`config.mk`:
```
export PLATFORM = asap7
export DESIGN_NAME = md5_chunk_engine_flat
export DESIGN_NICKNAME = d
export VERILOG_FILES = /design/src/rtl/md5_chunk_engine_if.sv /design/src/rtl/md5_chunk_engine.sv /design/src/flat_wrapper.sv
export SDC_FILE = /design/constraint.sdc
export NUM_CORES = 2
export LEC_CHECK = 0
export ABC_CLOCK_PERIOD_IN_PS = 1220
export CAP_MARGIN = 10
export CORE_MARGIN = 1.2
export CORE_UTILIZATION = 45
export CORNER = BC
export DETAILED_ROUTE_END_ITERATION = 8
export DONT_BUFFER_PORTS = 1
export GPL_TIMING_DRIVEN = 0
export PLACE_DENSITY_LB_ADDON = 0.1
export SLEW_MARGIN = 20
export SYNTH_ARGS = -nofsm -noshare
export SYNTH_HDL_FRONTEND = slang
export SYNTH_SLANG_ARGS = --single-unit
```
`constraint.sdc`:
```
# times in ps, capacitances in fF
create_clock -name clk -period 1220 [get_ports clk]
set_clock_uncertainty 20 [all_clocks]
set_input_delay 183 -clock clk [delete_from_list [all_inputs] [get_ports clk]]
set_output_delay 183 -clock clk [all_outputs]
set_load 2 [all_outputs]
```
`src/rtl/md5_chunk_engine_if.sv`:
```
// ---------------------------------------------------------------------------
// md5_chunk_engine_if
//   Bundles the control, message-load, constant-ROM and digest signals of
//   md5_chunk_engine. The engine connects through the slave modport; the
//   driver (controller, external K/S ROMs, message source) uses master.
//
//   start     : request to compress the loaded block (to engine)
//   chain     : 1 = continue from current digest, 0 = restart from IV
//   busy      : engine crunching or finalizing (from engine)
//   done      : one-cycle pulse when the digest is updated (from engine)
//   digest    : {d0,c0,b0,a0} (from engine)
//   iaddr     : round index for the external K/S ROMs (from engine)
//   kdata     : K[iaddr], combinational (to engine)
//   sdata     : S[iaddr], combinational (to engine)
//   msg_we    : message word write enable (to engine)
//   msg_waddr : message word index 0..15 (to engine)
//   msg_wdata : little-endian message word (to engine)
// ---------------------------------------------------------------------------
interface md5_chunk_engine_if;
    logic         start;
    logic         chain;
    logic         busy;
    logic         done;
    logic [127:0] digest;
    logic [5:0]   iaddr;
    logic [31:0]  kdata;
    logic [4:0]   sdata;
    logic         msg_we;
    logic [3:0]   msg_waddr;
    logic [31:0]  msg_wdata;

    modport master (
        output start, chain, kdata, sdata, msg_we, msg_waddr, msg_wdata,
        input  busy, done, digest, iaddr
    );

    modport slave (
        input  start, chain, kdata, sdata, msg_we, msg_waddr, msg_wdata,
        output busy, done, digest, iaddr
    );
endinterface

```
`src/rtl/md5_chunk_engine.sv`:
```
// ---------------------------------------------------------------------------
// md5_chunk_engine
//   MD5 compression core: one round per clock, 64 rounds plus one finalize
//   cycle per 512-bit chunk. The message block lives in a two-bank store so
//   the next chunk can be written while the current one is crunched. Chain
//   mode continues from the running digest instead of the IV. K/S constants
//   come from external ROMs addressed by the round index.
//
//   clk   : clock
//   reset : synchronous, active-high; aborts any chunk in flight
//   bus   : md5_chunk_engine_if.slave (control, message load, ROMs, digest)
// ---------------------------------------------------------------------------
module md5_chunk_engine #(
    parameter logic [31:0] INITA = 32'h67452301,
    parameter logic [31:0] INITB = 32'hefcdab89,
    parameter logic [31:0] INITC = 32'h98badcfe,
    parameter logic [31:0] INITD = 32'h10325476
) (
    input  logic              clk,
    input  logic              reset,
    md5_chunk_engine_if.slave bus
);

    typedef enum logic [1:0] {
        IDLE,
        CRUNCH,
        FINAL
    } state_t;

    state_t      state_q, state_d;
    logic [5:0]  round_q, round_d;
    logic [31:0] a_q, b_q, c_q, d_q;
    logic [31:0] a_d, b_d, c_d, d_d;
    logic [31:0] a0_q, b0_q, c0_q, d0_q;
    logic [31:0] a0_d, b0_d, c0_d, d0_d;
    logic        load_bank_q, load_bank_d;
    logic        comp_bank_q, comp_bank_d;
    logic        done_q, done_d;

    // Message store: address = {bank, word}. Not reset.
    logic [31:0] msg_mem [32];

    logic [31:0] f_w;
    logic [3:0]  g_w;
    logic [31:0] t_w;
    logic [31:0] rot_w;

    // Writes always target the load bank; a write in the accept cycle uses
    // the pre-swap bank and therefore belongs to the chunk being started.
    always_ff @(posedge clk) begin
        if (bus.msg_we) begin
            msg_mem[{load_bank_q, bus.msg_waddr}] <= bus.msg_wdata;
        end
    end

    // Round datapath
    always_comb begin
        f_w = '0;
        g_w = '0;
        unique case (round_q[5:4])
            2'd0: begin
                f_w = (b_q & c_q) | (~b_q & d_q);
                g_w = round_q[3:0];
            end
            2'd1: begin
                f_w = (d_q & b_q) | (~d_q & c_q);
                g_w = (round_q[3:0] * 4'd5) + 4'd1;
            end
            2'd2: begin
                f_w = b_q ^ c_q ^ d_q;
                g_w = (round_q[3:0] * 4'd3) + 4'd5;
            end
            2'd3: begin
                f_w = c_q ^ (b_q | ~d_q);
                g_w = round_q[3:0] * 4'd7;
            end
        endcase
        t_w   = a_q + f_w + bus.kdata + msg_mem[{comp_bank_q, g_w}];
        // A shift by 32 yields zero, so sdata = 0 degenerates to identity.
        rot_w = (t_w << bus.sdata) | (t_w >> (6'd32 - {1'b0, bus.sdata}));
    end

    // Next-state logic
    always_comb begin
        state_d     = state_q;
        round_d     = round_q;
        a_d         = a_q;
        b_d         = b_q;
        c_d         = c_q;
        d_d         = d_q;
        a0_d        = a0_q;
        b0_d        = b0_q;
        c0_d        = c0_q;
        d0_d        = d0_q;
        load_bank_d = load_bank_q;
        comp_bank_d = comp_bank_q;
        done_d      = 1'b0;

        unique case (state_q)
            IDLE: begin
                if (bus.start) begin
                    comp_bank_d = load_bank_q;
                    load_bank_d = ~load_bank_q;
                    round_d     = '0;
                    state_d     = CRUNCH;
                    if (bus.chain) begin
                        a_d = a0_q;
                        b_d = b0_q;
                        c_d = c0_q;
                        d_d = d0_q;
                    end else begin
                        a0_d = INITA;
                        b0_d = INITB;
                        c0_d = INITC;
                        d0_d = INITD;
                        a_d  = INITA;
                        b_d  = INITB;
                        c_d  = INITC;
                        d_d  = INITD;
                    end
                end
            end
            CRUNCH: begin
                a_d     = d_q;
                b_d     = b_q + rot_w;
                c_d     = b_q;
                d_d     = c_q;
                round_d = round_q + 6'd1;
                if (round_q == 6'd63) begin
                    state_d = FINAL;
                end
            end
            FINAL: begin
                a0_d    = a0_q + a_q;
                b0_d    = b0_q + b_q;
                c0_d    = c0_q + c_q;
                d0_d    = d0_q + d_q;
                done_d  = 1'b1;
                state_d = IDLE;
            end
            default: begin
                state_d = IDLE;
            end
        endcase
    end

    // State register
    always_ff @(posedge clk) begin
        if (reset) begin
            state_q     <= IDLE;
            round_q     <= '0;
            a_q         <= INITA;
            b_q         <= INITB;
            c_q         <= INITC;
            d_q         <= INITD;
            a0_q        <= INITA;
            b0_q        <= INITB;
            c0_q        <= INITC;
            d0_q        <= INITD;
            load_bank_q <= 1'b0;
            comp_bank_q <= 1'b0;
            done_q      <= 1'b0;
        end else begin
            state_q     <= state_d;
            round_q     <= round_d;
            a_q         <= a_d;
            b_q         <= b_d;
            c_q         <= c_d;
            d_q         <= d_d;
            a0_q        <= a0_d;
            b0_q        <= b0_d;
            c0_q        <= c0_d;
            d0_q        <= d0_d;
            load_bank_q <= load_bank_d;
            comp_bank_q <= comp_bank_d;
            done_q      <= done_d;
        end
    end

    assign bus.busy   = (state_q != IDLE);
    assign bus.done   = done_q;
    assign bus.digest = {d0_q, c0_q, b0_q, a0_q};
    assign bus.iaddr  = round_q;

endmodule

```
`src/flat_wrapper.sv`:
```
// flat-port wrapper written by rule: the top's interface ports become plain ports
module md5_chunk_engine_flat 
#(
    parameter logic [31:0] INITA = 32'h67452301,
    parameter logic [31:0] INITB = 32'hefcdab89,
    parameter logic [31:0] INITC = 32'h98badcfe,
    parameter logic [31:0] INITD = 32'h10325476
)
  (clk, reset, bus_start, bus_chain, bus_kdata, bus_sdata, bus_msg_we, bus_msg_waddr, bus_msg_wdata, bus_busy, bus_done, bus_digest, bus_iaddr);
  md5_chunk_engine_if bus_i ();
  input  logic clk;
  input  logic reset;
  input wire logic [$bits(bus_i.start)-1:0] bus_start;
  input wire logic [$bits(bus_i.chain)-1:0] bus_chain;
  input wire logic [$bits(bus_i.kdata)-1:0] bus_kdata;
  input wire logic [$bits(bus_i.sdata)-1:0] bus_sdata;
  input wire logic [$bits(bus_i.msg_we)-1:0] bus_msg_we;
  input wire logic [$bits(bus_i.msg_waddr)-1:0] bus_msg_waddr;
  input wire logic [$bits(bus_i.msg_wdata)-1:0] bus_msg_wdata;
  output wire logic [$bits(bus_i.busy)-1:0] bus_busy;
  output wire logic [$bits(bus_i.done)-1:0] bus_done;
  output wire logic [$bits(bus_i.digest)-1:0] bus_digest;
  output wire logic [$bits(bus_i.iaddr)-1:0] bus_iaddr;
  assign bus_i.start = bus_start;
  assign bus_i.chain = bus_chain;
  assign bus_i.kdata = bus_kdata;
  assign bus_i.sdata = bus_sdata;
  assign bus_i.msg_we = bus_msg_we;
  assign bus_i.msg_waddr = bus_msg_waddr;
  assign bus_i.msg_wdata = bus_msg_wdata;
  assign bus_busy = bus_i.busy;
  assign bus_done = bus_i.done;
  assign bus_digest = bus_i.digest;
  assign bus_iaddr = bus_i.iaddr;
  md5_chunk_engine #(.INITA(INITA), .INITB(INITB), .INITC(INITC), .INITD(INITD)) u_core (.clk(clk), .reset(reset), .bus(bus_i));
endmodule
```
# --- After elaboration in Yosys (flattened, before gate mapping) ---
# Memories as Yosys holds them, arrays and structs flattened.
# Cells that the tools add are included.
op_classes:
  reduce_logical: 9
  eq_ne: 8
  bitwise: 14
  shift: 2
  add_sub_neg: 12
  n_mul: 3
  n_mux: 26
ops:
  columns: ["operator", "count"]
  rows:
  - ["$pmux W32 S2", 8]
  - ["$add A32 B32 Y32", 8]
  - ["$mux W32", 8]
  - ["$and A32 B32 Y32", 4]
  - ["$or A32 B32 Y32", 4]
  - ["$pmux W32 S4", 1]
  - ["$xor A32 B32 Y32", 3]
  - ["$not A32 Y32", 2]
  - ["$shl A32 B5 Y32", 1]
  - ["$shr A32 B6 Y32", 1]
  - ["$pmux W4 S4", 1]
  - ["$pmux W6 S2", 1]
  - ["$mul A4 B3 Y4 const B", 2]
  - ["$reduce_and A2 Y1", 4]
  - ["$add A6 B1 Y6 const B", 1]
  - ["$eq A2 B2 Y1 const B", 3]
  - ["$eq A6 B6 Y1 const B", 1]
  - ["$mux W6", 1]
  - ["$reduce_bool A2 Y1", 3]
  - ["$sub A6 B5 Y6 const A", 1]
  - ["$add A4 B1 Y4 const B", 1]
  - ["$add A4 B3 Y4 const B", 1]
  - ["$eq A2 B1 Y1 const B", 2]
  - ["$logic_not A2 Y1", 2]
  - ["7 further kinds", 10]
word_totals:
  word_cells: 88
  inputBits: 78
  output_inout_bits: 136
  n_memories: 1
  regBits: 267
  ramBits: 1024
memory_table:
  columns: ["name", "words", "word_bits", "rd", "rd_ports_with_merged_regs", "wr", "line_no", "text"]
  rows:
  - ["u_core.msg_mem", 32, 32, 1, 0, 1, "md5_chunk_engine.sv:41", "logic [31:0] msg_mem [32];"]

# --- Logic depth before layout (Yosys ltp) ---
depth:
  word_depth: 11
  depth_mapped: 42
  mapped_depth_nobuf: 36

# --- Worst setup path before layout ---
# No wires, ideal clock.
synth_timing:
  path_kind: "register -> register"
  startpoint: "register u_core.round_q[5] (netlist: u_core.bus.iaddr[5])"
  endpoint: "register u_core.b_q[28]"
  t_required_ps: 1185.8
  n_path_buf: 7
  path_stages_with_launch: 42
  t_arrival_ps: 970.1
  setup_slack_ps: 215.8
  synth_period_minus_slack_ps: 1004.2
  setup_ps: 14.2
  cell_sequence: "DFFHQNx1 -> BUFx4f -> XNOR2x1 -> XNOR2x2 -> BUFx2 -> BUFx2 -> BUFx2 -> BUFx2 -> AO21x1 -> OA211x2 -> OR3x1 -> OA211x2 -> NOR2x1 -> FAx1 -> FAx1 -> AND2x2 -> FAx1 -> MAJx2 -> [... 6 more ...] -> AND3x1 -> BUFx2 -> OAI21x1 -> OA211x2 -> AND5x1 -> OR3x1 -> BUFx3 -> FAx1 -> AO31x2 -> AO21x1 -> AO221x1 -> NAND2x1 -> AO221x2 -> AO31x2 -> AO21x2 -> AO21x1 -> XNOR2x1 -> OAI22x1"
synth_via:
  elab_chain_cells: 9
  word_cells_on_any_way: 15
  classes_between: "4 x add/sub; 3 x eq/ne; 2 x shift; 3 x mux; 1 x bitwise; 1 x reduce/logical; 1 x memory"
synth_rtl:
  columns: ["item", "line_no", "text"]
  rows:
  - ["start: declaration", "md5_chunk_engine.sv:31", "logic [5:0] round_q, round_d;"]
  - ["start signal: assignment", "md5_chunk_engine.sv:165", "round_q <= round_d;"]
  - ["$eq A2 B2 Y1, or another cell as far along", "md5_chunk_engine.sv:60", "unique case (round_q[5:4])"]
  - ["$pmux W32 S4", "md5_chunk_engine.sv:60", null]
  - ["$add A32 B32 Y32 (2 in a row)", "md5_chunk_engine.sv:78", "t_w = a_q + f_w + bus.kdata + msg_mem[{comp_bank_q, g_w}];"]
  - ["$add A32 B32 Y32 (*)", "md5_chunk_engine.sv:78", null]
  - ["$shr A32 B6 Y32 / $shl A32 B5 Y32 (equally long branches)", "md5_chunk_engine.sv:80", "rot_w = (t_w << bus.sdata) | (t_w >> (6'd32 - {1'b0, bus.sdata}));"]
  - ["$or A32 B32 Y32 (*)", "md5_chunk_engine.sv:80", null]
  - ["$add A32 B32 Y32 (*)", "md5_chunk_engine.sv:125", "b_d = b_q + rot_w;"]
  - ["$pmux W32 S2 (*)", "md5_chunk_engine.sv:99", "unique case (state_q)"]
  - ["end signal: assignment", "md5_chunk_engine.sv:153", "b_q <= INITB;"]
  - ["end signal: assignment", "md5_chunk_engine.sv:167", "b_q <= b_d;"]
  - ["end: declaration", "md5_chunk_engine.sv:32", "logic [31:0] a_q, b_q, c_q, d_q;"]
# Every way passes the cells marked *; elsewhere a longest branch is shown, timed or not.
# A chain may end at the register's enable or synchronous reset.

# --- Worst setup path after layout ---
# Ends and elaborated chain as after synthesis.

==> Implementation_results.wiki <==
{| class="wikitable"
! Metric !! Value
|-
| Length of routed wiring on M2 || 14200 microns
|-
| Netlist cell types || 53
|-
| Register bit count reported by yosys || 1291
|-
| Required time at the worst-slack endpoint || 1268 ps
|-
| Pwr dens || 6280 nW/um^2
|-
| Cell types with the largest area share after synthesis || DFFHQNx1 32%, AO21x1 12%, NOR2x1 8.8%
|-
| Vertical extent of the die || 53.6 microns
|-
| M4 routed WL || 5000 microns
|-
| Worst hold margin || 26.8 ps
|-
| Fmax || 855 MHz
|-
| Final Power || 7780 uW
|-
| Number of buffers added on ports || 0
|-
| Die X || 53.6 microns
|-
| Async SR Flop Fraction || 0%
|-
| Share of post-route cells with drive strength above 1 || 34.9%
|-
| Hold violation count in the final report || 0
|-
| Total setup violations reported at the end of the flow || 0
|-
| Detailed placer's ending HPWL || 33600 microns
|-
| Clock tree from TritonCTS || done
|-
| Worst Max-Slew Pin Slew || 121 ps
|-
| Slowest-stage cell, CP || FAx1
|-
| Resized Gates After CTS || 0
|-
| Maximum vdd drop || 2.76 mV
|-
| Routed length on M3 || 21200 microns
|-
| Data arrival time at the worst-slack endpoint || 1218 ps
|-
| Final weighted congestion in routability-driven placement || 0.684
|-
| Via count of the first global-routing pass || 79.5k
|-
| Detail-routed via count per cell || 9.38
|-
| Remaining design rule violation count || 0
|-
| Routed Wire Length || 42900 microns
|-
| Area overhead of the layout relative to synthesis || 5.13%
|-
| Number of nets with antenna violations after routing || 0
|-
| Detailed Routing Iterations Pass 1 || 5
|-
| Count of standard-cell rows || 188
|-
| Synth Flop Type || DFFHQNx1
|-
| Leakage Power || 0.808 uW
|-
| # H-tree levels || 3
|-
| Final net count || 9654
|-
| Number of nets in the synthesized netlist || 9575
|-
| Maximum clock insertion buffer count || 3
|-
| Post-Synthesis Cell Area || 1180 sq um
|-
| Overall global routing resource usage || 17.1%
|-
| Sequential cell area fraction in the yosys report || 32.0%
|-
| Routed vias || 95.0k
|-
| Nature of the critical path startpoint || register
|-
| Minimum clock period || 1170 ps
|-
| Class of the tightest hold or removal check || register to register
|-
| Clock latency on the worst-skew pair || 94 ps
|-
| Top-Level Pins || 214
|-
| CTS buffer count || 74
|-
| Number of synthesis warnings || 1
|-
| Setup crit end kind || register
|-
| Number of standard cells after synthesis || 9425
|-
| Clock-pin transition on the worst setup and hold timing paths || 16 ps
|-
| Area share of the largest cell type after synthesis || 32.0%
|-
| Post-route worst setup slack || 50.1 ps
|-
| Setup CP Type || register to register
|-
| Worst slack after detailed placement || 29.5 ps
|-
| CTS sink cnt || 1291
|-
| Largest fanout on the critical path || 10
|-
| Avg Synthesized Cell Area || 0.125 sq um
|-
| Antenna diode count || 0
|-
| Post-synth top area cell || DFFHQNx1
|-
| Sum of negative setup slack || 0 ps
|-
| Effective utilization at floorplan || 45.4%
|-
| Status || complete, no violations
|-
| Number of maximum-capacitance constraint violations || 0
|-
| First-pass GRT wire length || 57300 microns
|-
| Setup repair after global routing missed its margin || no
|-
| Cell seen most often among critical-path stages || BUFx2
|-
| Crit path largest cell delay || 56 ps
|-
| Die ar. || 2870 sq um
|-
| Worst rel slew slack || 62.3%
|-
| First DRT Iteration DRCs || 2534
|-
| Core Footprint || 2590 sq um
|-
| Final cycle utilization of the critical path || 95.9%
|-
| Max-slew violation total from the final report || 0
|-
| Post-DR wirelength/cell || 4.24 microns
|-
| Maximum number of pins on one net before global-route repair || 26
|-
| Root cell of the clock tree || BUFx16f
|-
| Aggregate global routing overflow || 0
|}
==> cells in the mapped netlist, types with 67 or more instances <==
| master | count |
|---|---|
| OA211x2 | 472 |
| NOR2x1 | 1190 |
| AND2x2 | 746 |
| OA21x2 | 228 |
| AO32x1 | 77 |
| AO21x1 | 1659 |
| XNOR2x2 | 233 |
| AOI21x1 | 67 |
| AO221x1 | 326 |
| DFFHQNx1 | 1291 |
| AOI211x1 | 101 |
| FAx1 | 72 |
| OR4x1 | 72 |
| OAI21x1 | 97 |
| INVx1 | 395 |
| MAJx2 | 181 |
| OR3x1 | 265 |
| NAND2x1 | 222 |
| OR2x2 | 120 |
| BUFx2 | 944 |
| XOR2x2 | 107 |
| AND3x1 | 174 |
==> repair_timing <==
item / CTS / global route
setup buffers: 0 / 3
endpoints found under the setup margin: 0 / 10
hold buffers: 0 / 0
==> layer usage <==
| metal | share of wire, % | GRT usage [%] |
|---|---|---|
| M7 | 0.36 | 0.526 |
| M6 | 0.17 | 0.239 |
| M5 | 5.5 | 5.80 |
| M4 | 12 | 5.39 |
| M3 | 49 | 36.4 |
| M2 | 33 | 35.3 |
==> registers in the layout (all words and copies together), names as in the netlist <==
name / cells
u_core.msg_mem: 1024
u_core.a0_q: 32
u_core.a_q: 32
u_core.b0_q: 32
u_core.b_q: 32
u_core.c0_q: 32
u_core.c_q: 32
u_core.d0_q: 32
u_core.d_q: 32
u_core.bus.iaddr: 6
u_core.state_q: 2
u_core.bus.done: 1
u_core.comp_bank_q: 1
u_core.load_bank_q: 1
==> critical path: cells and delay by family, from the launching register on <==
kind / cells / cell delay, ps
adders and majority gates: 6 / 211
xor gates and xnor gates: 3 / 78
AOI/OAI and AO/OA: 16 / 369
DFF: 1 / 39
and+or+nand+nor: 9 / 197
buffers and inverters: 7 / 197
==> cell type report <==
class | count | area (sq um)
buffer | 961 | 70.9
clock buffer | 111 | 38.0
clock inverter | 24 | 5.64
fill | 13400 | 1350
inverter | 399 | 17.6
multi-input combinational | 6774 | 713
sequential | 1291 | 376
tap | 566 | 16.5
timing repair buffer | 3 | 0.262
==> worst paths after layout <==
| check | startpoint | to | slack [ps] | depth (start not counted) |
|---|---|---|---|---|
| worst max register to register | u_core.bus.iaddr[5] | u_core.b_q[28] | 50 | 41 |
| worst min-delay path | u_core.a_q[2] | u_core.a_q[2] | 27 | 1 |
| worst min register to register | u_core.a_q[2] | u_core.a_q[2] | 27 | 1 |
| worst max-delay path | u_core.bus.iaddr[5] | u_core.b_q[28] | 50 | 41 |
==> metrics by stage <==
step / util [%] / area [sq um] / instances
floorplan: - / 1180 / 9425
global placement: 46.1 / 1190 / 9991
detailed placement: 46.1 / 1190 / 9991
CTS: 47.7 / 1240 / 10100
global route: 47.8 / 1240 / 10100
finish: 47.8 / 1240 / 10100
==> cell families after synthesis <==
kind of cell | count (synthesis) | synth area share, %
AOI/OAI and AO/OA | 3267 | 30.5
and+or+nand+nor | 2898 | 21.9
buffers and inverters | 1360 | 7.51
DFF | 1291 | 32.0
xor gates and xnor gates | 356 | 4.87
adders and majority gates | 253 | 3.26
==> cell usage in the layout, fill, tap and decap left out, types with 233 or more instances in the layout <==
master,n
XNOR2x2,233
NOR2x1,1190
BUFx2,958
OR3x1,265
AND2x2,746
INVx1,395
AO21x1,1659
DFFHQNx1,1291
AO221x1,326
OA211x2,472
==> power by group <==
group          internal, uW  leakage (uW)  switching [uW]  total (uW)
clock                   952        0.0419             659        1610
combinational          1880         0.578            1870        3750
sequential             2170         0.188             244        2420
No activity file was read; power rests on OpenSTA's default activity.
